Note: the PDK is modified. The flow below ran on IHP SG13G2 with a modified .lib file, in which the cells' delays, pin capacitances and power were randomly rescaled. The results are therefore not those of the original IHP SG13G2. The other PDK files (.lef, .gds, wire RC) are unchanged.

--- src/rtl/mat_store.sv ---
// mat_store: two-slot matrix store feeding the matrix multiplier.
// Row-major element streams are written into one of two slots through a
// small load FSM; a 1-cycle-latency random-access read port serves the
// multiplier. Per-slot valid flags and committed dimensions are exported.
// Optional build macro MAT_STORE_BOUNDS_CHECK_EN: reads outside the
// committed dimensions (or of an invalid slot) return 0 with rd_oob set.
module mat_store #(
    parameter int DIM_WIDTH  = 3,
    parameter int DATA_WIDTH = 8,
    parameter int MAX_DIM    = 5
) (
    input  logic                  clk,
    input  logic                  rst_n,
    input  logic                  wr_begin,
    input  logic                  wr_slot,
    input  logic [DIM_WIDTH-1:0]  wr_rows,
    input  logic [DIM_WIDTH-1:0]  wr_cols,
    input  logic                  wr_valid,
    input  logic [DATA_WIDTH-1:0] wr_elem,
    input  logic                  wr_abort,
    output logic                  wr_ready,
    output logic                  wr_done,
    output logic                  wr_error,
    input  logic                  rd_en,
    input  logic                  rd_slot_idx,
    input  logic [DIM_WIDTH-1:0]  rd_row_idx,
    input  logic [DIM_WIDTH-1:0]  rd_col_idx,
    output logic [DATA_WIDTH-1:0] rd_elem,
    output logic                  rd_elem_valid,
    output logic                  rd_oob,
    output logic                  slot0_valid,
    output logic                  slot1_valid,
    output logic [DIM_WIDTH-1:0]  slot0_rows,
    output logic [DIM_WIDTH-1:0]  slot0_cols,
    output logic [DIM_WIDTH-1:0]  slot1_rows,
    output logic [DIM_WIDTH-1:0]  slot1_cols
);

    localparam int DEPTH  = MAX_DIM * MAX_DIM;
    localparam int ADDR_W = (DEPTH > 1) ? $clog2(DEPTH) : 1;
    localparam logic [DIM_WIDTH-1:0] DIM_ONE = DIM_WIDTH'(1);
    localparam logic [DIM_WIDTH-1:0] DIM_MAX = DIM_WIDTH'(MAX_DIM);

    typedef enum logic [1:0] {
        W_IDLE,
        W_FILL,
        W_COMMIT
    } wstate_t;

    wstate_t state;
    wstate_t state_nx;

    logic [DATA_WIDTH-1:0] mem [2][DEPTH];

    logic                 cur_slot;
    logic [DIM_WIDTH-1:0] cur_rows;
    logic [DIM_WIDTH-1:0] cur_cols;
    logic [DIM_WIDTH-1:0] row_cnt;
    logic [DIM_WIDTH-1:0] col_cnt;

    logic dims_ok;
    logic begin_ok;
    logic begin_bad;
    logic accept;
    logic last_col;
    logic last_elem;

    logic [ADDR_W-1:0] wr_addr;
    logic [ADDR_W-1:0] rd_addr;

    // Flat address row*MAX_DIM+col; indices beyond the array fold to 0
    function automatic logic [ADDR_W-1:0] addr_of(input logic [DIM_WIDTH-1:0] r,
                                                   input logic [DIM_WIDTH-1:0] c);
        int a;
        a = int'(r) * MAX_DIM + int'(c);
        if (a >= DEPTH) begin
            a = 0;
        end
        return ADDR_W'(a);
    endfunction

    assign dims_ok   = (wr_rows >= DIM_ONE) && (wr_rows <= DIM_MAX) &&
                       (wr_cols >= DIM_ONE) && (wr_cols <= DIM_MAX);
    assign begin_ok  = (state == W_IDLE) && wr_begin && dims_ok;
    assign begin_bad = (state == W_IDLE) && wr_begin && !dims_ok;
    assign accept    = (state == W_FILL) && wr_valid && !wr_abort;
    assign last_col  = (col_cnt == cur_cols - DIM_ONE);
    assign last_elem = last_col && (row_cnt == cur_rows - DIM_ONE);
    assign wr_addr   = addr_of(row_cnt, col_cnt);
    assign rd_addr   = addr_of(rd_row_idx, rd_col_idx);

    // Write FSM state register
    always_ff @(posedge clk or negedge rst_n) begin
        if (!rst_n) begin
            state <= W_IDLE;
        end else begin
            state <= state_nx;
        end
    end

    // Write FSM next-state and handshake outputs
    always_comb begin
        state_nx = state;
        wr_ready = 1'b0;
        wr_done  = 1'b0;
        case (state)
            W_IDLE: begin
                if (begin_ok) begin
                    state_nx = W_FILL;
                end
            end
            W_FILL: begin
                wr_ready = 1'b1;
                if (wr_abort) begin
                    state_nx = W_IDLE;
                end else if (accept && last_elem) begin
                    state_nx = W_COMMIT;
                end
            end
            W_COMMIT: begin
                wr_done  = 1'b1;
                state_nx = W_IDLE;
            end
            default: begin
                state_nx = W_IDLE;
            end
        endcase
    end

    // Load context: latched target/dimensions and row-major position counters
    always_ff @(posedge clk or negedge rst_n) begin
        if (!rst_n) begin
            cur_slot <= 1'b0;
            cur_rows <= '0;
            cur_cols <= '0;
            row_cnt  <= '0;
            col_cnt  <= '0;
        end else if (begin_ok) begin
            cur_slot <= wr_slot;
            cur_rows <= wr_rows;
            cur_cols <= wr_cols;
            row_cnt  <= '0;
            col_cnt  <= '0;
        end else if (accept) begin
            if (last_col) begin
                col_cnt <= '0;
                row_cnt <= row_cnt + DIM_ONE;
            end else begin
                col_cnt <= col_cnt + DIM_ONE;
            end
        end
    end

    // Illegal-dimension pulse, one cycle after the offending wr_begin
    always_ff @(posedge clk or negedge rst_n) begin
        if (!rst_n) begin
            wr_error <= 1'b0;
        end else begin
            wr_error <= begin_bad;
        end
    end

    // Slot flags: cleared when a load starts, set with dimensions on the final accept
    // so they become visible together with wr_done in the commit cycle
    always_ff @(posedge clk or negedge rst_n) begin
        if (!rst_n) begin
            slot0_valid <= 1'b0;
            slot1_valid <= 1'b0;
            slot0_rows  <= '0;
            slot0_cols  <= '0;
            slot1_rows  <= '0;
            slot1_cols  <= '0;
        end else if (begin_ok) begin
            if (wr_slot) begin
                slot1_valid <= 1'b0;
            end else begin
                slot0_valid <= 1'b0;
            end
        end else if (accept && last_elem) begin
            if (cur_slot) begin
                slot1_valid <= 1'b1;
                slot1_rows  <= cur_rows;
                slot1_cols  <= cur_cols;
            end else begin
                slot0_valid <= 1'b1;
                slot0_rows  <= cur_rows;
                slot0_cols  <= cur_cols;
            end
        end
    end

    // Element storage, not reset
    always_ff @(posedge clk) begin
        if (accept) begin
            mem[cur_slot][wr_addr] <= wr_elem;
        end
    end

`ifdef MAT_STORE_BOUNDS_CHECK_EN
    logic                 sel_valid;
    logic [DIM_WIDTH-1:0] sel_rows;
    logic [DIM_WIDTH-1:0] sel_cols;
    logic                 rd_bad;

    assign sel_valid = rd_slot_idx ? slot1_valid : slot0_valid;
    assign sel_rows  = rd_slot_idx ? slot1_rows  : slot0_rows;
    assign sel_cols  = rd_slot_idx ? slot1_cols  : slot0_cols;
    assign rd_bad    = !sel_valid || (rd_row_idx >= sel_rows) || (rd_col_idx >= sel_cols);

    // Read port with range check: out-of-range reads return 0 and flag rd_oob
    always_ff @(posedge clk or negedge rst_n) begin
        if (!rst_n) begin
            rd_elem       <= '0;
            rd_elem_valid <= 1'b0;
            rd_oob        <= 1'b0;
        end else begin
            rd_elem_valid <= rd_en;
            rd_oob        <= rd_en && rd_bad;
            if (rd_en) begin
                rd_elem <= rd_bad ? '0 : mem[rd_slot_idx][rd_addr];
            end
        end
    end
`else
    assign rd_oob = 1'b0;

    // Read port: registered data, held while no read is in flight
    always_ff @(posedge clk or negedge rst_n) begin
        if (!rst_n) begin
            rd_elem       <= '0;
            rd_elem_valid <= 1'b0;
        end else begin
            rd_elem_valid <= rd_en;
            if (rd_en) begin
                rd_elem <= mem[rd_slot_idx][rd_addr];
            end
        end
    end
`endif

endmodule

--- config.mk ---
export PLATFORM = ihp-sg13g2
export DESIGN_NAME = mat_store
export DESIGN_NICKNAME = d
export VERILOG_FILES = /design/src/rtl/mat_store.sv
export SDC_FILE = /design/constraint.sdc
export NUM_CORES = 1
export LEC_CHECK = 0
export ABC_AREA = 1
export BUFFER_PORTS_ARGS = -buffer_cell sg13g2_buf_2
export CAP_MARGIN = 20
export CORE_MARGIN = 35
export CORE_UTILIZATION = 25
export DETAILED_ROUTE_END_ITERATION = 12
export LIB_FILES = /design/modified/sg13g2_stdcell_typ_1p20V_25C.lib
export PLACE_DENSITY = 0.41
export SYNTH_ARGS = -nofsm -noshare
export SYNTH_HDL_FRONTEND = slang
export SYNTH_SLANG_ARGS = --single-unit
--- constraint.sdc ---
create_clock -name clk -period 2.4 [get_ports clk]
set_clock_uncertainty 0.05 [all_clocks]
set_input_delay 0.48 -clock clk [delete_from_list [all_inputs] [get_ports clk]]
set_output_delay 0.48 -clock clk [all_outputs]
set_load 0.005 [all_outputs]
--- ihp-sg13g2_excerpts/config.mk ---
# Excerpt of ihp-sg13g2/config.mk
# The design's config.mk overrides what is set with ?=.
export DONT_USE_CELLS += \
sg13g2_lgcp_1 \
sg13g2_sighold \
sg13g2_slgcp_1 \
sg13g2_dfrbp_2
export CORE_MARGIN ?= 17.5
export PLACE_DENSITY ?= 0.65
export MIN_ROUTING_LAYER    ?= Metal2
export MAX_ROUTING_LAYER    ?= Metal5
--- ihp-sg13g2_excerpts/tech.lef ---
# Excerpt of ihp-sg13g2/lef/sg13g2_tech.lef
LAYER Metal1
  TYPE ROUTING ;
  DIRECTION HORIZONTAL ;
  PITCH 0.42 ;
  WIDTH 0.16 ;
END Metal1
LAYER Metal2
  TYPE ROUTING ;
  DIRECTION VERTICAL ;
  PITCH 0.48 ;
  WIDTH 0.20 ;
END Metal2
LAYER Metal3
  TYPE ROUTING ;
  DIRECTION HORIZONTAL ;
  PITCH 0.42 ;
  WIDTH 0.20 ;
END Metal3
LAYER Metal4
  TYPE ROUTING ;
  DIRECTION VERTICAL ;
  PITCH 0.48 ;
  WIDTH 0.20 ;
END Metal4
LAYER Metal5
  TYPE ROUTING ;
  DIRECTION HORIZONTAL ;
  PITCH 0.42 ;
  WIDTH 0.20 ;
END Metal5
# Excerpt of ihp-sg13g2/lef/sg13g2_stdcell.lef
SITE CoreSite
  CLASS CORE ;
  SIZE 0.48 BY 3.78 ;
END CoreSite
--- ihp-sg13g2_excerpts/setRC.tcl ---
# Excerpt of ihp-sg13g2/setRC.tcl
# Resistance in kohm and capacitance in pF, per um of wire. Final timing uses extracted values instead.
set_layer_rc -layer Metal2 -resistance 2.53519E-03 -capacitance 1.69121E-04
set_layer_rc -layer Metal3 -resistance 1.54329E-03 -capacitance 1.82832E-04
set_layer_rc -layer Metal4 -resistance 6.31424E-04 -capacitance 1.66454E-04
set_layer_rc -layer Metal5 -resistance 6.84051E-04 -capacitance 8.57431E-05
set_wire_rc -signal -resistance 2.07259E-03 -capacitance 1.73072E-04
set_wire_rc -clock -resistance 2.48603E-03 -capacitance 1.44812E-04
--- ihp-sg13g2_excerpts/modified/cells.lib ---
/* Modified .lib (not the original IHP SG13G2 values) */
/* An excerpt, not the whole library; the values are the modified ones that the flow read. Cells:
   for some kinds of gate, the type with the most total area after synthesis (run 1). Some cells of
   the worst setup path after layout (run 1) are included. Some of that path's arcs have their delay
   table, with only the index points near the path's slews and loads. The other tables are samples,
   cut to their first index points. Everything else is left out. */
/* /design/modified/sg13g2_stdcell_typ_1p20V_25C.lib (modified) */
library (sg13g2_stdcell_typ_1p20V_25C) {
  delay_model : table_lookup;
  capacitive_load_unit (1,pf);
  leakage_power_unit : "1pW";
  time_unit : "1ns";
  voltage_unit : "1V";
  nom_voltage : 1.2;
  power_lut_template (POWER_7x7ds1) {
    variable_1 : input_transition_time;
    variable_2 : total_output_net_capacitance;
  }
  lu_table_template (TIMING_DELAY_7x7ds1) {
    variable_1 : input_net_transition;
    variable_2 : total_output_net_capacitance;
  }
  power_lut_template (passive_POWER_7x1ds1) {
    variable_1 : input_transition_time;
  }
  cell (sg13g2_a21oi_1) {
    area : 9.072;
    cell_leakage_power : 174.005;
    pin (Y) {
      direction : "output";
      function : "!((A1*A2)+B1)";
      max_capacitance : 0.3;
      timing () {
        related_pin : "A1";
        timing_sense : negative_unate;
        timing_type : combinational;
        cell_rise (TIMING_DELAY_7x7ds1) {
          index_1 ("0.0186, 0.0966");
          index_2 ("0.001, 0.0234, 0.039, 0.0648, 0.108");
          values ( \
            "0.0281461, 0.107222, 0.161242, 0.250587, 0.399808", \
            "0.0435887, 0.126697, 0.180971, 0.270464, 0.420035" \
          );
        }
      }
    }
    pin (A1) {
      direction : "input";
      capacitance : 0.00316462;
    }
    pin (A2) {
      direction : "input";
      capacitance : 0.00320196;
    }
    pin (B1) {
      direction : "input";
      capacitance : 0.0030222;
    }
  }
  cell (sg13g2_and2_1) {
    area : 9.072;
    cell_leakage_power : 185.774;
    pin (X) {
      direction : "output";
      function : "(A*B)";
      max_capacitance : 0.3;
      timing () {
        related_pin : "A";
        timing_sense : positive_unate;
        timing_type : combinational;
        cell_rise (TIMING_DELAY_7x7ds1) {
          index_1 ("0.0186, 0.0966, 0.174");
          index_2 ("0.001, 0.0234, 0.039");
          values ( \
            "0.0503861, 0.102662, 0.135877", \
            "0.0748503, 0.127866, 0.161023", \
            "0.0909044, 0.144548, 0.177876" \
          );
        }
      }
    }
    pin (A) {
      direction : "input";
      capacitance : 0.00312735;
    }
    pin (B) {
      direction : "input";
      capacitance : 0.00311943;
    }
  }
  cell (sg13g2_buf_2) {
    area : 9.072;
    pin (X) {
      direction : "output";
      function : "A";
      max_capacitance : 0.6;
      timing () {
        related_pin : "A";
        timing_sense : positive_unate;
        timing_type : combinational;
        cell_rise (TIMING_DELAY_7x7ds1) {
          index_1 ("0.174, 0.3294, 0.6408");
          index_2 ("0.0468, 0.078, 0.1296");
          values ( \
            "0.108545, 0.133501, 0.174536", \
            "0.130939, 0.155489, 0.196285", \
            "0.164017, 0.18831, 0.228697" \
          );
        }
      }
    }
    pin (A) {
      direction : "input";
      capacitance : 0.00327407;
    }
  }
  cell (sg13g2_buf_8) {
    area : 23.5872;
    cell_leakage_power : 671.909;
    pin (X) {
      direction : "output";
      function : "A";
      max_capacitance : 2.4;
    }
    pin (A) {
      direction : "input";
      capacitance : 0.0107072;
    }
  }
  cell (sg13g2_dfrbpq_1) {
    area : 48.9888;
    cell_leakage_power : 918.929;
    pin (Q) {
      direction : "output";
      function : "IQ";
      max_capacitance : 0.3;
      timing () {
        related_pin : "CLK";
        timing_sense : non_unate;
        timing_type : rising_edge;
        cell_rise (TIMING_DELAY_7x7ds1) {
          index_1 ("0.0186, 0.0966, 0.174");
          index_2 ("0.001, 0.0234");
          values ( \
            "0.12036, 0.170598", \
            "0.14929, 0.199971", \
            "0.169055, 0.219643" \
          );
        }
      }
    }
    pin (CLK) {
      direction : "input";
      capacitance : 0.00326822;
      internal_power () {
        rise_power (passive_POWER_7x1ds1) {
          index_1 ("0.0186, 0.0966");
          values ( \
            "0.00983165, 0.00948784" \
          );
        }
      }
    }
    pin (D) {
      direction : "input";
      capacitance : 0.00167515;
    }
    pin (RESET_B) {
      direction : "input";
      capacitance : 0.00600226;
    }
    ff (IQ,IQN) {
      clear : "RESET_B'";
      clocked_on : "CLK";
      next_state : "D";
    }
  }
  cell (sg13g2_inv_1) {
    area : 5.4432;
    cell_leakage_power : 58.593;
    pin (Y) {
      direction : "output";
      function : "!(A)";
      max_capacitance : 0.3;
      timing () {
        related_pin : "A";
        timing_sense : negative_unate;
        timing_type : combinational;
        cell_rise (TIMING_DELAY_7x7ds1) {
          index_1 ("0.0186, 0.0966, 0.174, 0.3294");
          index_2 ("0.001, 0.0234, 0.039, 0.0648, 0.108");
          values ( \
            "0.0207703, 0.0857459, 0.129418, 0.20151, 0.322094", \
            "0.0402317, 0.128653, 0.174065, 0.246391, 0.367082", \
            "0.0499539, 0.16264, 0.213349, 0.288813, 0.409914", \
            "0.0620645, 0.215218, 0.279178, 0.366934, 0.496191" \
          );
        }
      }
    }
    pin (A) {
      direction : "input";
      capacitance : 0.0028101;
    }
  }
  cell (sg13g2_mux2_1) {
    area : 18.144;
    cell_leakage_power : 243.876;
    pin (X) {
      direction : "output";
      function : "(!S*A0)+(S*A1)";
      max_capacitance : 0.3;
      timing () {
        related_pin : "A0";
        timing_sense : positive_unate;
        timing_type : combinational;
        cell_rise (TIMING_DELAY_7x7ds1) {
          index_1 ("0.0186, 0.0966");
          index_2 ("0.001, 0.0234, 0.039");
          values ( \
            "0.0645429, 0.122237, 0.158501", \
            "0.0935559, 0.151521, 0.187865" \
          );
        }
      }
    }
    pin (A0) {
      direction : "input";
      capacitance : 0.00364252;
    }
    pin (A1) {
      direction : "input";
      capacitance : 0.00377884;
    }
    pin (S) {
      direction : "input";
      capacitance : 0.00661591;
    }
  }
  cell (sg13g2_nand2_1) {
    area : 7.2576;
    cell_leakage_power : 131.618;
    pin (Y) {
      direction : "output";
      function : "!(A*B)";
      max_capacitance : 0.3;
      internal_power () {
        related_pin : "B";
        rise_power (POWER_7x7ds1) {
          index_1 ("0.0186, 0.0966");
          index_2 ("0.001, 0.0234");
          values ( \
            "0.00285804, 0.00307421", \
            "0.00263453, 0.00287476" \
          );
        }
      }
    }
    pin (A) {
      direction : "input";
      capacitance : 0.0034054;
    }
    pin (B) {
      direction : "input";
      capacitance : 0.00351418;
    }
  }
  cell (sg13g2_nand3_1) {
    area : 9.072;
    pin (Y) {
      direction : "output";
      function : "!(A*B*C)";
      max_capacitance : 0.3;
      timing () {
        related_pin : "B";
        timing_sense : negative_unate;
        timing_type : combinational;
        cell_fall (TIMING_DELAY_7x7ds1) {
          index_1 ("0.0186, 0.0966, 0.174");
          index_2 ("0.001, 0.0234");
          values ( \
            "0.0309226, 0.109413", \
            "0.0459945, 0.129378", \
            "0.0559334, 0.147674" \
          );
        }
      }
    }
    pin (A) {
      direction : "input";
      capacitance : 0.00339813;
    }
    pin (B) {
      direction : "input";
      capacitance : 0.0035512;
    }
    pin (C) {
      direction : "input";
      capacitance : 0.00351542;
    }
  }
  cell (sg13g2_nor2_1) {
    area : 7.2576;
    cell_leakage_power : 77.1189;
    pin (Y) {
      direction : "output";
      function : "!(A+B)";
      max_capacitance : 0.3;
      timing () {
        related_pin : "A";
        timing_sense : negative_unate;
        timing_type : combinational;
        cell_rise (TIMING_DELAY_7x7ds1) {
          index_1 ("0.0186, 0.0966, 0.174");
          index_2 ("0.001, 0.0234, 0.039");
          values ( \
            "0.0432063, 0.178105, 0.270577", \
            "0.0675789, 0.210161, 0.302945", \
            "0.080822, 0.238132, 0.332099" \
          );
        }
      }
    }
    pin (A) {
      direction : "input";
      capacitance : 0.00407451;
    }
    pin (B) {
      direction : "input";
      capacitance : 0.00391154;
    }
  }
  cell (sg13g2_o21ai_1) {
    area : 9.072;
    cell_leakage_power : 174.763;
    pin (Y) {
      direction : "output";
      function : "!((A1+A2)*B1)";
      max_capacitance : 0.3;
      timing () {
        related_pin : "A1";
        timing_sense : negative_unate;
        timing_type : combinational;
        cell_rise (TIMING_DELAY_7x7ds1) {
          index_1 ("0.0186, 0.0966");
          index_2 ("0.001, 0.0234");
          values ( \
            "0.0588205, 0.196792", \
            "0.0839065, 0.225308" \
          );
        }
      }
      internal_power () {
        related_pin : "B1";
        rise_power (POWER_7x7ds1) {
          index_1 ("0.0186, 0.0966, 0.174");
          index_2 ("0.001, 0.0234");
          values ( \
            "0.00188149, 0.00245205", \
            "0.0017111, 0.00218983", \
            "0.00187584, 0.00202912" \
          );
        }
      }
    }
    pin (A1) {
      direction : "input";
      capacitance : 0.00401214;
    }
    pin (A2) {
      direction : "input";
      capacitance : 0.00397531;
    }
    pin (B1) {
      direction : "input";
      capacitance : 0.00381946;
    }
  }
  cell (sg13g2_tiehi) {
    area : 7.2576;
    cell_leakage_power : 49.3562;
    pin (L_HI) {
      direction : "output";
      function : "1";
    }
  }
  cell (sg13g2_xnor2_1) {
    area : 14.5152;
    cell_leakage_power : 175.29;
    pin (Y) {
      direction : "output";
      function : "!(A^B)";
      max_capacitance : 0.3;
      timing () {
        related_pin : "B";
        timing_sense : non_unate;
        timing_type : combinational;
        cell_fall (TIMING_DELAY_7x7ds1) {
          index_1 ("0.0186, 0.0966, 0.174");
          index_2 ("0.001, 0.0234");
          values ( \
            "0.0292035, 0.0959329", \
            "0.0472714, 0.121497", \
            "0.058326, 0.143277" \
          );
        }
      }
    }
    pin (A) {
      direction : "input";
      capacitance : 0.00579044;
    }
    pin (B) {
      direction : "input";
      capacitance : 0.00524096;
    }
  }
}
(results with the modified .lib)
# Cells and area after synthesis (run 1), for the excerpt's cell types
[synth_cells_by_type] cell="dfrbpq_1" count=439 total_area_um2=21506.1
[synth_cells_by_type] cell="o21ai_1" count=562 total_area_um2=5098.5
[synth_cells_by_type] cell="nand2_1" count=681 total_area_um2=4942.4
[synth_cells_by_type] cell="nand3_1" count=252 total_area_um2=2286.1
[synth_cells_by_type] cell="buf_8" count=56 total_area_um2=1320.9
[synth_cells_by_type] cell="a21oi_1" count=40 total_area_um2=362.9
[synth_cells_by_type] cell="mux2_1" count=18 total_area_um2=326.6
[synth_cells_by_type] cell="inv_1" count=57 total_area_um2=310.3
[synth_cells_by_type] cell="buf_2" count=28 total_area_um2=254.0
[synth_cells_by_type] cell="xnor2_1" count=11 total_area_um2=159.7
[synth_cells_by_type] cell="nor2_1" count=4 total_area_um2=29.0
[synth_cells_by_type] cell="and2_1" count=2 total_area_um2=18.1
[synth_cells_by_type] cell="tiehi" count=1 total_area_um2=7.3
[synth_cells_by_type] cell="other types (20)" count=465 total_area_um2=4715.6
[synth_cells_by_type] cell="total" count=2616 total_area_um2=41337.4

# Cell delays on the worst setup path of the routed design (run 1)
# With extracted wires. A load is pins plus wire; the timer also models wire resistance, so a delay can differ from the table's value at that load.
[layout_path_start] path_type="input to register" input_arrival_ns=0.4800
[layout_arcs] cell="buf_2" pins="A -> X" edge_in_out="fall -> fall" wire_delay_in_ns=0.0001 input_transition_ns=0.0002 fanout=4 load_cap_pF=0.0172 cell_delay_ns=0.0421 t_out_ns=0.5222
[layout_arcs] cell="inv_1" pins="A -> Y" edge_in_out="fall -> rise" wire_delay_in_ns=0.0002 input_transition_ns=0.0216 fanout=3 load_cap_pF=0.0149 cell_delay_ns=0.0623 t_out_ns=0.5847
[layout_arcs] cell="nand2b_1" pins="B -> Y" edge_in_out="rise -> fall" wire_delay_in_ns=0.0000 input_transition_ns=0.0671 fanout=2 load_cap_pF=0.0090 cell_delay_ns=0.0515 t_out_ns=0.6362
[layout_arcs] cell="a21oi_1" pins="A1 -> Y" edge_in_out="fall -> rise" wire_delay_in_ns=0.0001 input_transition_ns=0.0391 fanout=2 load_cap_pF=0.0121 cell_delay_ns=0.0717 t_out_ns=0.7080
[layout_arcs] cell="xnor2_1" pins="B -> Y" edge_in_out="rise -> fall" wire_delay_in_ns=0.0001 input_transition_ns=0.0736 fanout=3 load_cap_pF=0.0135 cell_delay_ns=0.0822 t_out_ns=0.7903
[layout_arcs] cell="nand2_1" pins="A -> Y" edge_in_out="fall -> rise" wire_delay_in_ns=0.0001 input_transition_ns=0.0670 fanout=2 load_cap_pF=0.0094 cell_delay_ns=0.0375 t_out_ns=0.8279
[layout_arcs] cell="nand2_1" pins="A -> Y" edge_in_out="rise -> fall" wire_delay_in_ns=0.0001 input_transition_ns=0.0317 fanout=1 load_cap_pF=0.0041 cell_delay_ns=0.0275 t_out_ns=0.8555
[layout_arcs] cell="a21oi_1" pins="A1 -> Y" edge_in_out="fall -> rise" wire_delay_in_ns=0.0000 input_transition_ns=0.0214 fanout=7 load_cap_pF=0.0471 cell_delay_ns=0.1885 t_out_ns=1.0441
[layout_arcs] cell="buf_1" pins="A -> X" edge_in_out="rise -> rise" wire_delay_in_ns=0.0026 input_transition_ns=0.2429 fanout=5 load_cap_pF=0.0214 cell_delay_ns=0.1018 t_out_ns=1.1484
[layout_arcs] cell="nand3_1" pins="C -> Y" edge_in_out="rise -> fall" wire_delay_in_ns=0.0002 input_transition_ns=0.0551 fanout=8 load_cap_pF=0.0349 cell_delay_ns=0.1598 t_out_ns=1.3084
[layout_arcs] cell="inv_1" pins="A -> Y" edge_in_out="fall -> rise" wire_delay_in_ns=0.0001 input_transition_ns=0.1771 fanout=8 load_cap_pF=0.0468 cell_delay_ns=0.2369 t_out_ns=1.5454
[layout_arcs] cell="buf_2" pins="A -> X" edge_in_out="rise -> rise" wire_delay_in_ns=0.0003 input_transition_ns=0.2101 fanout=8 load_cap_pF=0.0511 cell_delay_ns=0.1164 t_out_ns=1.6621
[layout_arcs] cell="buf_1" pins="A -> X" edge_in_out="rise -> rise" wire_delay_in_ns=0.0018 input_transition_ns=0.0638 fanout=8 load_cap_pF=0.0376 cell_delay_ns=0.0990 t_out_ns=1.7629
[layout_arcs] cell="nand2b_1" pins="B -> Y" edge_in_out="rise -> fall" wire_delay_in_ns=0.0007 input_transition_ns=0.0903 fanout=1 load_cap_pF=0.0047 cell_delay_ns=0.0446 t_out_ns=1.8082
[layout_arcs] cell="nand3_1" pins="A -> Y" edge_in_out="fall -> rise" wire_delay_in_ns=0.0000 input_transition_ns=0.0273 fanout=1 load_cap_pF=0.0054 cell_delay_ns=0.0239 t_out_ns=1.8321
[layout_arcs] cell="nand3_1" pins="B -> Y" edge_in_out="rise -> fall" wire_delay_in_ns=0.0000 input_transition_ns=0.0261 fanout=1 load_cap_pF=0.0054 cell_delay_ns=0.0479 t_out_ns=1.8801
[layout_arcs] cell="nand3_1" pins="A -> Y" edge_in_out="fall -> rise" wire_delay_in_ns=0.0000 input_transition_ns=0.0429 fanout=1 load_cap_pF=0.0081 cell_delay_ns=0.0319 t_out_ns=1.9120
[layout_arcs] cell="nand2_1" pins="B -> Y" edge_in_out="rise -> fall" wire_delay_in_ns=0.0001 input_transition_ns=0.0346 fanout=1 load_cap_pF=0.0046 cell_delay_ns=0.0321 t_out_ns=1.9442
[layout_arcs] cell="nand2_1" pins="A -> Y" edge_in_out="fall -> rise" wire_delay_in_ns=0.0000 input_transition_ns=0.0240 fanout=1 load_cap_pF=0.0066 cell_delay_ns=0.0236 t_out_ns=1.9678
[layout_arcs] cell="nand2_1" pins="A -> Y" edge_in_out="rise -> fall" wire_delay_in_ns=0.0001 input_transition_ns=0.0296 fanout=1 load_cap_pF=0.0044 cell_delay_ns=0.0279 t_out_ns=1.9959
[layout_arcs] cell="nand2_1" pins="A -> Y" edge_in_out="fall -> rise" wire_delay_in_ns=0.0000 input_transition_ns=0.0230 fanout=1 load_cap_pF=0.0027 cell_delay_ns=0.0167 t_out_ns=2.0126
[layout_path_end] arrival_ns=2.0126 t_required_ns=2.4340 slack_ns=0.4214

(results with the modified .lib)
==> out/qor.json, run 1 <==
{
  "worstSetupEndpointType": "flip-flop",
  "netlist_top_cells_count": "sg13g2_nand2_1 (681), sg13g2_o21ai_1 (562), sg13g2_dfrbpq_1 (439)",
  "synthesis.area_sq_mm": 0.04134,
  "ys_seq_area_share_pct": 52.03,
  "synthesis.yosys.warnings": 1,
  "cap_viol_max_count": 0,
  "rows": 106,
  "finalSetupViolations": 0,
  "synth_top_cell_by_area": "sg13g2_dfrbpq_1",
  "internal-power_uw": 18270,
  "status": "completed",
  "wl_per_cell_um": 30.84,
  "hold_path.class": "reg2reg",
  "syn_to_final_growth_pct": 12.65,
  "first_global_vias": 18980,
  "combPwrFrac_pct": 20.3,
  "post_synthesis_mean_instance_area_sq_um": 15.80,
  "number_of_i_o_pins": 55,
  "vias": 18560,
  "route.final.wire_length_mm": 98.42,
  "routedLengthmetal2_mm": 51.21,
  "tritoncts.num_buffers": 64,
  "wl_metal3_mm": 45.74,
  "share_of_layout_cells_above_drive_strength_1_pct": 5.516,
  "critical_path_rt_ns": 2.43,
  "arrival_ns": 2.01,
  "post_cts.repair.setup_buffers": 0,
  "seq_power_share_pct": 49.2,
  "final-hold-violation-count": 0,
  "synth_cell_types": 33,
  "netlist_instances": 2616,
  "number_of_max_fanout_violations_in_the_final_report": 0,
  "instances_no_fill": 3191,
  "cts_tree": "done",
  "drt-vias-per-instance": 5.817,
  "worstSetupPathType": "in2reg",
  "clkLatencyLatePin_ns": 0.17,
  "global_placer_s_final_weighted_congestion": 0.4900,
  "numPlacedInstances": 3125,
  "detailed_place.area_sq_mm": 0.04361,
  "detail-route-antenna-nets": 0,
  "cts_hold_buffers": 0,
  "wl_metal4_mm": 1.421,
  "power.density_mw_per_mm2": 528.1,
  "synth_most_common_cell": "sg13g2_nand2_1",
  "grt.total_usage_pct": 5.485,
  "cell_chosen_for_the_clock_root": "sg13g2_buf_16",
  "fp.dieH_um": 476.6,
  "number_of_cells_on_the_worst_hold_path": 2,
  "ir_worst_vdd_v": 0.01954,
  "worst_slew_pin_slew_ns": 0.5429,
  "setup-tns-final_ns": 0,
  "maxClockFrequency_mhz": 505.4,
  "h_tree_depth": 3,
  "fin_crit_ns": 1.979,
  "initial_utilization_pct": 25.38,
  "clock_sinks": 439,
  "netlist.area_leader.share_pct": 52.03,
  "die_width_um": 476.6,
  "diodes": 0,
  "synth_seq_cells": 439,
  "layout_worst_path_cycle_share_pct": 82.44,
  "switching_power_uw": 6318,
  "ctsLongestPathBuffers": 3,
  "routed.top_layer": "Metal5",
  "total_count_of_max_transition_violations_in_the_final_report": 0,
  "floorplan.die_area_sq_mm": 0.2272,
  "place.port_buffers": 53,
  "rsz_0062_raised_after_global_routing": "no",
  "clockPowerShare_pct": 30.5,
  "clkTransAtPathRegs_ns": 0.02,
  "detailedRoute.firstIterationViolations": 754,
  "synth_top_flop_cell": "sg13g2_dfrbpq_1",
  "cts_resized": 0,
  "startpoint_type": "input port",
  "crit_fanout": 8,
  "synth_area_leaders": "sg13g2_dfrbpq_1 (52%), sg13g2_o21ai_1 (12%), sg13g2_nand2_1 (12%)",
  "final_hpwl_from_detailed_placement_mm": 77.55,
  "core_sq_mm": 0.1629,
  "grt_pass1_wl_mm": 143.9,
  "n_tap_cell": 0,
  "post-layout-total-power_uw": 24590,
  "worst-r2r-cell-count": 17,
  "number_of_antenna_violations_at_the_first_check_in_global_routing": 0,
  "globalRoute.totalOverflow": 0,
  "finish.instance_area_sq_mm": 0.04657,
  "drt_drc_violations_left": 0,
  "switching_share_pct": 25.69,
  "drt_pre_antenna_iters": 4,
  "pin_count_of_the_biggest_net_entering_global_routing": 9,
  "p_leak_uw": 6.656,
  "timing.slew.headroom_pct": 78.35,
  "num-nets-final": 3219
}
-- layout make-up --
cell class | instances | area, sq um
fillers | 11120 | 116300
repair buffers | 366 | 2798
inverters | 80 | 520.7
flip-flops and latches | 439 | 21510
clock buffers | 66 | 2957
multi-input cells | 1839 | 15880
tie cells | 401 | 2910
-- per-stage QoR --
stage | hold WS [ns] | util (%) | setup WS (ns)
finish | 0.1556 | 28.59 | 0.4214
global route | 0.1655 | 28.59 | 0.2946
CTS | 0.1606 | 28.59 | 0.4666
detailed placement | 0.1564 | 26.77 | 0.2520
global placement | 0.1557 | 26.77 | 0.2953
floorplan | 0.1467 | - | 0.9644
-- per-layer routing --
| metal | global-route usage, % | vias up |
|---|---|---|
| Metal5 | 0 | - |
| Metal4 | 0 | 5 |
| Metal3 | 9.447 | 198 |
| Metal2 | 12.76 | 8570 |
| Metal1 | - | 9790 |
-- power by group through the flow --
| stage | clock, uW | combinational [uW] | sequential [uW] |
|---|---|---|---|
| floorplan | 0 | 3960 | 11900 |
| global placement | 0 | 4980 | 12100 |
| detailed placement | 0 | 5020 | 12100 |
| CTS | 7590 | 5040 | 12100 |
| global route | 7860 | 5570 | 12200 |
| finish | 7500 | 5000 | 12100 |
-- state kept, by name, summed over array words and instances (netlist names), 3 cells and up --
name / cells
col_cnt: 3
cur_cols: 3
cur_rows: 3
mem: 400
rd_elem: 8
row_cnt: 3
slot0_cols: 3
slot0_rows: 3
slot1_cols: 3
slot1_rows: 3
-- worst paths after layout --
check / from / to / slack, ns
min in group asynchronous: rst_n / slot1_cols[1]$_DFFE_PN0P_ / 0.39
hold reg to reg: slot1_valid$_DFFE_PN0P_ / slot1_valid$_DFFE_PN0P_ / 0.16
setup reg to reg: row_cnt[0]$_DFFE_PN0P_ / mem[1][75]$_DFFE_PP_ / 0.52
max in group asynchronous: rst_n / rd_elem[4]$_DFFE_PN0P_ / 1.37
setup / recovery: rd_row_idx[2] / rd_elem[6]$_DFFE_PN0P_ / 0.42
hold / removal: slot1_valid$_DFFE_PN0P_ / slot1_valid$_DFFE_PN0P_ / 0.16
-- worst max-delay path: stages --
cell and delay (ns):
sg13g2_buf_2 0.04, sg13g2_inv_1 0.06, sg13g2_nand2b_1 0.05, sg13g2_a21oi_1 0.07, sg13g2_xnor2_1 0.08, sg13g2_nand2_1 0.04, sg13g2_nand2_1 0.03, sg13g2_a21oi_1 0.19
sg13g2_buf_1 0.10, sg13g2_nand3_1 0.16, sg13g2_inv_1 0.24, sg13g2_buf_2 0.12, sg13g2_buf_1 0.10, sg13g2_nand2b_1 0.04, sg13g2_nand3_1 0.02, sg13g2_nand3_1 0.05
sg13g2_nand3_1 0.03, sg13g2_nand2_1 0.03, sg13g2_nand2_1 0.02, sg13g2_nand2_1 0.03, sg13g2_nand2_1 0.02
-- layout by cell type, fill, tap and decap left out, types with 2 or more instances in the layout --
master / instances
sg13g2_nand2_1: 681
sg13g2_o21ai_1: 562
sg13g2_dfrbpq_1: 439
sg13g2_tiehi: 400
sg13g2_buf_1: 297
sg13g2_nand3_1: 252
sg13g2_nand2b_1: 177
sg13g2_buf_2: 67
sg13g2_buf_16: 65
sg13g2_nand4_1: 59
sg13g2_inv_1: 57
sg13g2_a21oi_1: 40
sg13g2_mux2_1: 18
sg13g2_inv_2: 13
sg13g2_xnor2_1: 11
sg13g2_nand2_2: 11
sg13g2_inv_4: 9
sg13g2_xor2_1: 5
sg13g2_nand3b_1: 4
sg13g2_nor2_1: 4
sg13g2_a21oi_2: 3
sg13g2_buf_4: 3
sg13g2_and2_1: 2
sg13g2_a22oi_1: 2
sg13g2_a21o_1: 2
sg13g2_nor2_2: 2
-- cells by family (layout without fill, tap and decap cells) --
family,Yosys count,after routing,share of synthesized area (%)
AND/OR/NAND/NOR,1195,1195,23.59
AO/OA/AOI/OAI,610,610,13.47
multiplexers,18,18,0.7901
XOR/XNOR,16,16,0.5618
buffers and inverters,336,512,9.533
flip-flops,439,439,52.03
other,2,401,0.03511
Note: power is estimated with default switching activity, not from simulation.
==> inputs of run 2 (changes only) <==
--- a/config.mk
+++ b/config.mk
@@ -12,7 +12,7 @@
 export CORE_UTILIZATION = 25
 export DETAILED_ROUTE_END_ITERATION = 12
 export LIB_FILES = /design/modified/sg13g2_stdcell_typ_1p20V_25C.lib
-export PLACE_DENSITY = 0.41
+export PLACE_DENSITY = 0.43
 export SYNTH_ARGS = -nofsm -noshare
 export SYNTH_HDL_FRONTEND = slang
 export SYNTH_SLANG_ARGS = --single-unit
==> constraint.sdc (replaced) <==
create_clock -name clk -period 1.8 [get_ports clk]
set_clock_uncertainty 0.05 [all_clocks]
set_input_delay 0.36 -clock clk [delete_from_list [all_inputs] [get_ports clk]]
set_output_delay 0.36 -clock clk [all_outputs]
set_load 0.005 [all_outputs]
(results with the modified .lib)
==> run 2 against run 1 <==
  * Die area unchanged
  * Critical path type unchanged
  * Design area is 1.7% higher
  * Clock power grew 33%
  * Register-to-register slack lost 0.31 ns
  * Largest cell class unchanged
  * Combinational power is 38% higher
  * Sequential power increased by 33%
  * Non-clock buffer count increased by 66
==> out/qor.json, run 2 (synthesized netlist as in run 1, its figures left out) <==
{
  "timing.critical_path.mode_cell": "sg13g2_nand2_1",
  "worstSetupEndpointType": "flip-flop",
  "path_delay_family": "simple AND/OR/NAND/NOR gates",
  "detail-route-antenna-nets": 0,
  "syn_to_final_growth_pct": 14.53,
  "fin_crit_ns": 1.604,
  "globalRoute.totalOverflow": 0,
  "total_count_of_max_transition_violations_in_the_final_report": 0,
  "grtUsagemetal2_pct": 12.27,
  "grtUsagemetal4_pct": 0,
  "die_width_um": 476.6,
  "floorplan.die_area_sq_mm": 0.2272,
  "rows": 106,
  "fp.dieH_um": 476.6,
  "final-hold-violation-count": 0,
  "area_of_the_multi_input_gates_sq_mm": 0.01588,
  "clkLatencyLatePin_ns": 0.17,
  "power.density_mw_per_mm2": 697.3,
  "metal3_usage_pct": 9.711,
  "drt_drc_violations_left": 0,
  "number_of_i_o_pins": 55,
  "finalSetupViolations": 0,
  "cell_chosen_for_the_clock_root": "sg13g2_buf_16",
  "place.port_buffers": 53,
  "drt-vias-per-instance": 5.684,
  "cts_hold_buffers": 0,
  "arrival_ns": 1.64,
  "core_sq_mm": 0.1629,
  "post_cts.repair.setup_buffers": 0,
  "number_of_antenna_violations_at_the_first_check_in_global_routing": 1,
  "number_of_max_fanout_violations_in_the_final_report": 0,
  "clkTransAtPathRegs_ns": 0.01,
  "largest_reg_flops": 400,
  "crit_slowest_cell": "sg13g2_buf_1",
  "cts_tree": "done",
  "worst_slew_pin_slew_ns": 0.5379,
  "h_tree_depth": 3,
  "status": "completed",
  "vias": 18510,
  "initial_utilization_pct": 25.38,
  "diodes": 0,
  "cts_resized": 0,
  "reg.largest.list": "mem (400), rd_elem (8)",
  "grt.total_usage_pct": 5.450,
  "hold_path.class": "reg2reg",
  "wl_per_cell_um": 29.95,
  "critical_path_rt_ns": 1.84,
  "post-layout-total-power_uw": 33010,
  "ir_worst_vdd_v": 0.02920,
  "max_stage_delay_ns": 0.14,
  "highest_count_cells_in_the_layout_ignoring_fill_and_taps": "sg13g2_nand2_1 (681), sg13g2_o21ai_1 (562), sg13g2_dfrbpq_1 (439), sg13g2_tiehi (400), sg13g2_buf_1 (300)",
  "gr-max-usage-layer": "Metal2",
  "n_tap_cell": 0,
  "crit_fanout": 8,
  "cap_viol_max_count": 0,
  "maxClockFrequency_mhz": 623.3,
  "route.final.wire_length_mm": 97.55,
  "setup-tns-final_ns": 0,
  "num-nets-final": 3285,
  "layout_commonest_cell": "sg13g2_nand2_1",
  "tritoncts.num_buffers": 64,
  "worstSetupPathType": "in2reg",
  "global_placer_s_final_weighted_congestion": 0.4958,
  "finalHoldWorstSlack_ns": 0.1542,
  "grt_pass1_wl_mm": 141.8,
  "cp_cell_sequence": "buf_2, inv_1, nand2b_1, a21oi_1, xnor2_1, nand2_1, nand2_1, a21oi_1, buf_1, buf_1, buf_1, nand4_1, nand3_1, nand2_1, nand2_1, nand3_1, nand2b_1, nand3_1, nand2_1",
  "startpoint_type": "input port",
  "path_buf_inv": 5,
  "final_hpwl_from_detailed_placement_mm": 76.99,
  "clock_sinks": 439,
  "p_leak_uw": 6.625,
  "registers.top_by_ff_count": "mem",
  "share_of_layout_cells_above_drive_strength_1_pct": 7.338,
  "pin_count_of_the_biggest_net_entering_global_routing": 9,
  "detailedRoute.firstIterationViolations": 689,
  "drt_pre_antenna_iters": 5,
  "layout.area.seq_sq_mm": 0.02151,
  "ctsLongestPathBuffers": 3,
  "rsz_0062_raised_after_global_routing": "no",
  "first_global_vias": 19250,
  "layout_worst_path_cycle_share_pct": 89.14,
  "fillCellCount": 11110,
  "timing.slew.headroom_pct": 78.55
}
run 2: final timing paths:
path                            slack (ns)                       to  cells past startpoint               startpoint
max in group asynchronous             1.03  slot1_valid$_DFFE_PN0P_                      4                    rst_n
worst min register to register        0.15  slot1_valid$_DFFE_PN0P_                      2  slot1_valid$_DFFE_PN0P_
min in group asynchronous             0.30  cur_cols[1]$_DFFE_PN0P_                      1                    rst_n
worst max register to register        0.21    mem[0][111]$_DFFE_PP_                     16   col_cnt[1]$_DFFE_PN0P_
worst max-delay path                  0.20   rd_elem[5]$_DFFE_PN0P_                     19            rd_row_idx[2]
worst min-delay path                  0.15  slot1_valid$_DFFE_PN0P_                      2  slot1_valid$_DFFE_PN0P_
run 2: report_power, final:
part	switching, uW	total (uW)	internal (uW)
logic	4060	6920	2860
registers	1050	16100	15100
clock network	3400	9970	6560
total	8510	33000	24500
run 2: layout make-up:
class / instances / area share, %
tie: 401 / 6.147
clock buffer: 66 / 6.247
timing repair buffer: 432 / 7.546
multi-input combinational: 1839 / 33.53
inverter: 80 / 1.100
sequential: 439 / 45.43
run 2: worst reg2reg max path, stage by stage, from the launching register on:
cell and delay, ns:
sg13g2_dfrbpq_1 0.18, sg13g2_xor2_1 0.17, sg13g2_nand2b_2 0.04, sg13g2_and2_2 0.07, sg13g2_nor2_2 0.06, sg13g2_xor2_1 0.11, sg13g2_inv_4 0.06, sg13g2_a21oi_2 0.03
sg13g2_nand2_2 0.02, sg13g2_nand2_2 0.05, sg13g2_inv_8 0.05, sg13g2_nand3_1 0.05, sg13g2_inv_2 0.14, sg13g2_buf_8 0.08, sg13g2_nand3_1 0.16, sg13g2_buf_1 0.09
sg13g2_o21ai_1 0.08
run 2: layer usage:
layer | part of all wire (%) | wire (um) | up-vias
Metal3 | 48 | 46860 | 210
Metal4 | 1.6 | 1557 | 2
Metal2 | 50 | 49130 | 8367
Metal1 | - | - | 9934
Metal5 | 0.0041 | 4 | -
run 2: through the flow:
step / instances / util [%] / area, sq um / setup slack (ns)
2_1_floorplan: 3015 / - / 44230 / 0.4844
3_3_place_gp: 3191 / 27.25 / 44390 / 0.00008671
3_5_place_dp: 3191 / 27.25 / 44390 / 0.02077
4_1_cts: 3257 / 29.06 / 47340 / 0.1548
5_1_grt: 3257 / 29.06 / 47340 / 0.04284
6_report: 3257 / 29.06 / 47340 / 0.1955
==> inputs of run 3 (changes only) <==
--- a/config.mk
+++ b/config.mk
@@ -13,6 +13,7 @@
 export DETAILED_ROUTE_END_ITERATION = 12
 export LIB_FILES = /design/modified/sg13g2_stdcell_typ_1p20V_25C.lib
 export PLACE_DENSITY = 0.43
+export REMOVE_ABC_BUFFERS = 1
 export SYNTH_ARGS = -nofsm -noshare
 export SYNTH_HDL_FRONTEND = slang
 export SYNTH_SLANG_ARGS = --single-unit
(results with the modified .lib)
==> run 3 against run 2 <==
  * Combinational power shrank 0.6%
  * Global-route usage grew 0.096 points
  * First-iteration DRC count fell by 4.2%
  * Highest routed layer is now Metal4
==> out/qor.json, run 3 (synthesized netlist as in run 1, its figures left out) <==
{
  "p_leak_uw": 6.622,
  "fillCellCount": 11090,
  "grt_pass1_wl_mm": 143.5,
  "clkTransAtPathRegs_ns": 0.02,
  "reg.largest.list": "mem (400), rd_elem (8)",
  "rows": 106,
  "drt_pre_antenna_iters": 5,
  "post_cts.repair.setup_buffers": 0,
  "global_placer_s_final_weighted_congestion": 0.4918,
  "drt_drc_violations_left": 0,
  "vias": 18420,
  "n_tap_cell": 0,
  "crit_slowest_cell": "sg13g2_nand3_1",
  "cell_chosen_for_the_clock_root": "sg13g2_buf_16",
  "highest_count_cells_in_the_layout_ignoring_fill_and_taps": "sg13g2_nand2_1 (681), sg13g2_o21ai_1 (562), sg13g2_dfrbpq_1 (439), sg13g2_tiehi (400), sg13g2_buf_1 (309)",
  "globalRoute.totalOverflow": 0,
  "power.density_mw_per_mm2": 695.5,
  "timing.slew.headroom_pct": 81.09,
  "cts_tree": "done",
  "diodes": 0,
  "arrival_ns": 1.63,
  "numPlacedInstances": 3190,
  "worstSetupEndpointType": "flip-flop",
  "ir_worst_vdd_v": 0.02744,
  "seq_power_share_pct": 48.9,
  "fin_util_pct": 29.10,
  "drt-vias-per-instance": 5.658,
  "timing.critical_path.mode_cell": "sg13g2_nand2_1",
  "path_delay_family": "simple AND/OR/NAND/NOR gates",
  "initial_utilization_pct": 25.38,
  "switching_power_uw": 8444,
  "wl_per_cell_um": 30.33,
  "final-hold-violation-count": 0,
  "crit_fanout": 8,
  "post-layout-total-power_uw": 32970,
  "number_of_max_fanout_violations_in_the_final_report": 0,
  "layout_commonest_cell": "sg13g2_nand2_1",
  "area_of_the_multi_input_gates_sq_mm": 0.01588,
  "floorplan.die_area_sq_mm": 0.2272,
  "number_of_antenna_violations_at_the_first_check_in_global_routing": 0,
  "hold_path.class": "reg2reg",
  "fp.dieH_um": 476.6,
  "die_width_um": 476.6,
  "ctsLongestPathBuffers": 3,
  "detail-route-antenna-nets": 0,
  "combPwrFrac_pct": 20.9,
  "num-nets-final": 3284,
  "detailedPlace.worstSlack_ns": 0.03368,
  "largest_reg_flops": 400,
  "clkLatencyLatePin_ns": 0.17,
  "syn_to_final_growth_pct": 14.68,
  "clock_sinks": 439,
  "layout_setup_ws_ns": 0.2050,
  "detailedRoute.firstIterationViolations": 660,
  "switching_share_pct": 25.61,
  "startpoint_type": "input port",
  "finalHoldWorstSlack_ns": 0.1547,
  "fin_crit_ns": 1.595,
  "layout.area.seq_sq_mm": 0.02151,
  "critical_path_rt_ns": 1.83,
  "maxClockFrequency_mhz": 627.0,
  "cp_cell_sequence": "buf_2, inv_1, nand2b_1, a21oi_1, xnor2_1, nand2_1, nand2_1, a21oi_1, buf_1, nand3_1, inv_2, buf_2, buf_1, nand3_1, nand3_1, nand3_1, nand2_1, nand2_1, nand2_1",
  "instances_no_fill": 3256,
  "h_tree_depth": 3,
  "finalSetupViolations": 0,
  "internal-power_uw": 24520,
  "tritoncts.num_buffers": 64,
  "cts_resized": 0,
  "share_of_layout_cells_above_drive_strength_1_pct": 7.033,
  "clockPowerShare_pct": 30.2,
  "grt.total_usage_pct": 5.546,
  "total_count_of_max_transition_violations_in_the_final_report": 0,
  "final_hpwl_from_detailed_placement_mm": 78.14,
  "status": "completed",
  "route.final.wire_length_mm": 98.75,
  "cap_viol_max_count": 0,
  "number_of_i_o_pins": 55,
  "first_global_vias": 19370,
  "worstSetupPathType": "in2reg",
  "registers.top_by_ff_count": "mem",
  "cts_hold_buffers": 0,
  "core_sq_mm": 0.1629,
  "worst_slew_pin_slew_ns": 0.4742,
  "place.port_buffers": 53,
  "rsz_0062_raised_after_global_routing": "no",
  "path_buf_inv": 6,
  "max_stage_delay_ns": 0.14,
  "layout_worst_path_cycle_share_pct": 88.61,
  "pin_count_of_the_biggest_net_entering_global_routing": 9
}
==> run 3: per-layer routing <==
layer	vias to the layer above	track usage, %	wire length (um)
Metal1	9935	-	-
Metal2	8372	11.66	47510
Metal3	114	10.53	50440
Metal4	0	0.02884	799
Metal5	-	0	0
==> run 3: cell type report <==
type                            count  share of cell area (%)
Sequential cell                   439                   45.37
Multi-Input combinational cell   1839                   33.49
Timing Repair Buffer              431                   7.666
Clock buffer                       66                   6.239
Tie cell                          401                   6.139
Inverter                           80                   1.098
==> run 3: worst min-delay path, stage by stage, from the launching register on <==
cell and delay [ns]:
sg13g2_dfrbpq_1 0.13, sg13g2_nand2_1 0.02, sg13g2_nand2_1 0.02
==> run 3: final timing paths <==
path	slack (ns)	startpoint	depth (start not counted)	endpoint
max	0.21	rd_row_idx[2]	19	rd_elem[2]$_DFFE_PN0P_
min	0.15	slot1_valid$_DFFE_PN0P_	2	slot1_valid$_DFFE_PN0P_
min reg2reg	0.15	slot1_valid$_DFFE_PN0P_	2	slot1_valid$_DFFE_PN0P_
max reg2reg	0.22	row_cnt[1]$_DFFE_PN0P_	14	mem[0][160]$_DFFE_PP_
max in group asynchronous	1.07	rst_n	3	col_cnt[1]$_DFFE_PN0P_
min in group asynchronous	0.30	rst_n	1	rd_elem[4]$_DFFE_PN0P_
==> run 3: power groups by stage <==
stage / Sequential, uW / Combinational (uW) / Clock [uW]
after floorplan: 15800 / 4660 / 0
after global routing: 16300 / 7670 / 10500
after global placement: 16200 / 6910 / 0
after detailed placement: 16200 / 6920 / 0
final: 16100 / 6880 / 9970
after CTS: 16200 / 6940 / 10100
==> run 3: stage by stage <==
stage	setup TNS [ns]	cell area (sq um)
after CTS	0	47400
after global routing	0	47400
after global placement	0	44450
after detailed placement	0	44450
after floorplan	-12.04	40810
final	0	47400
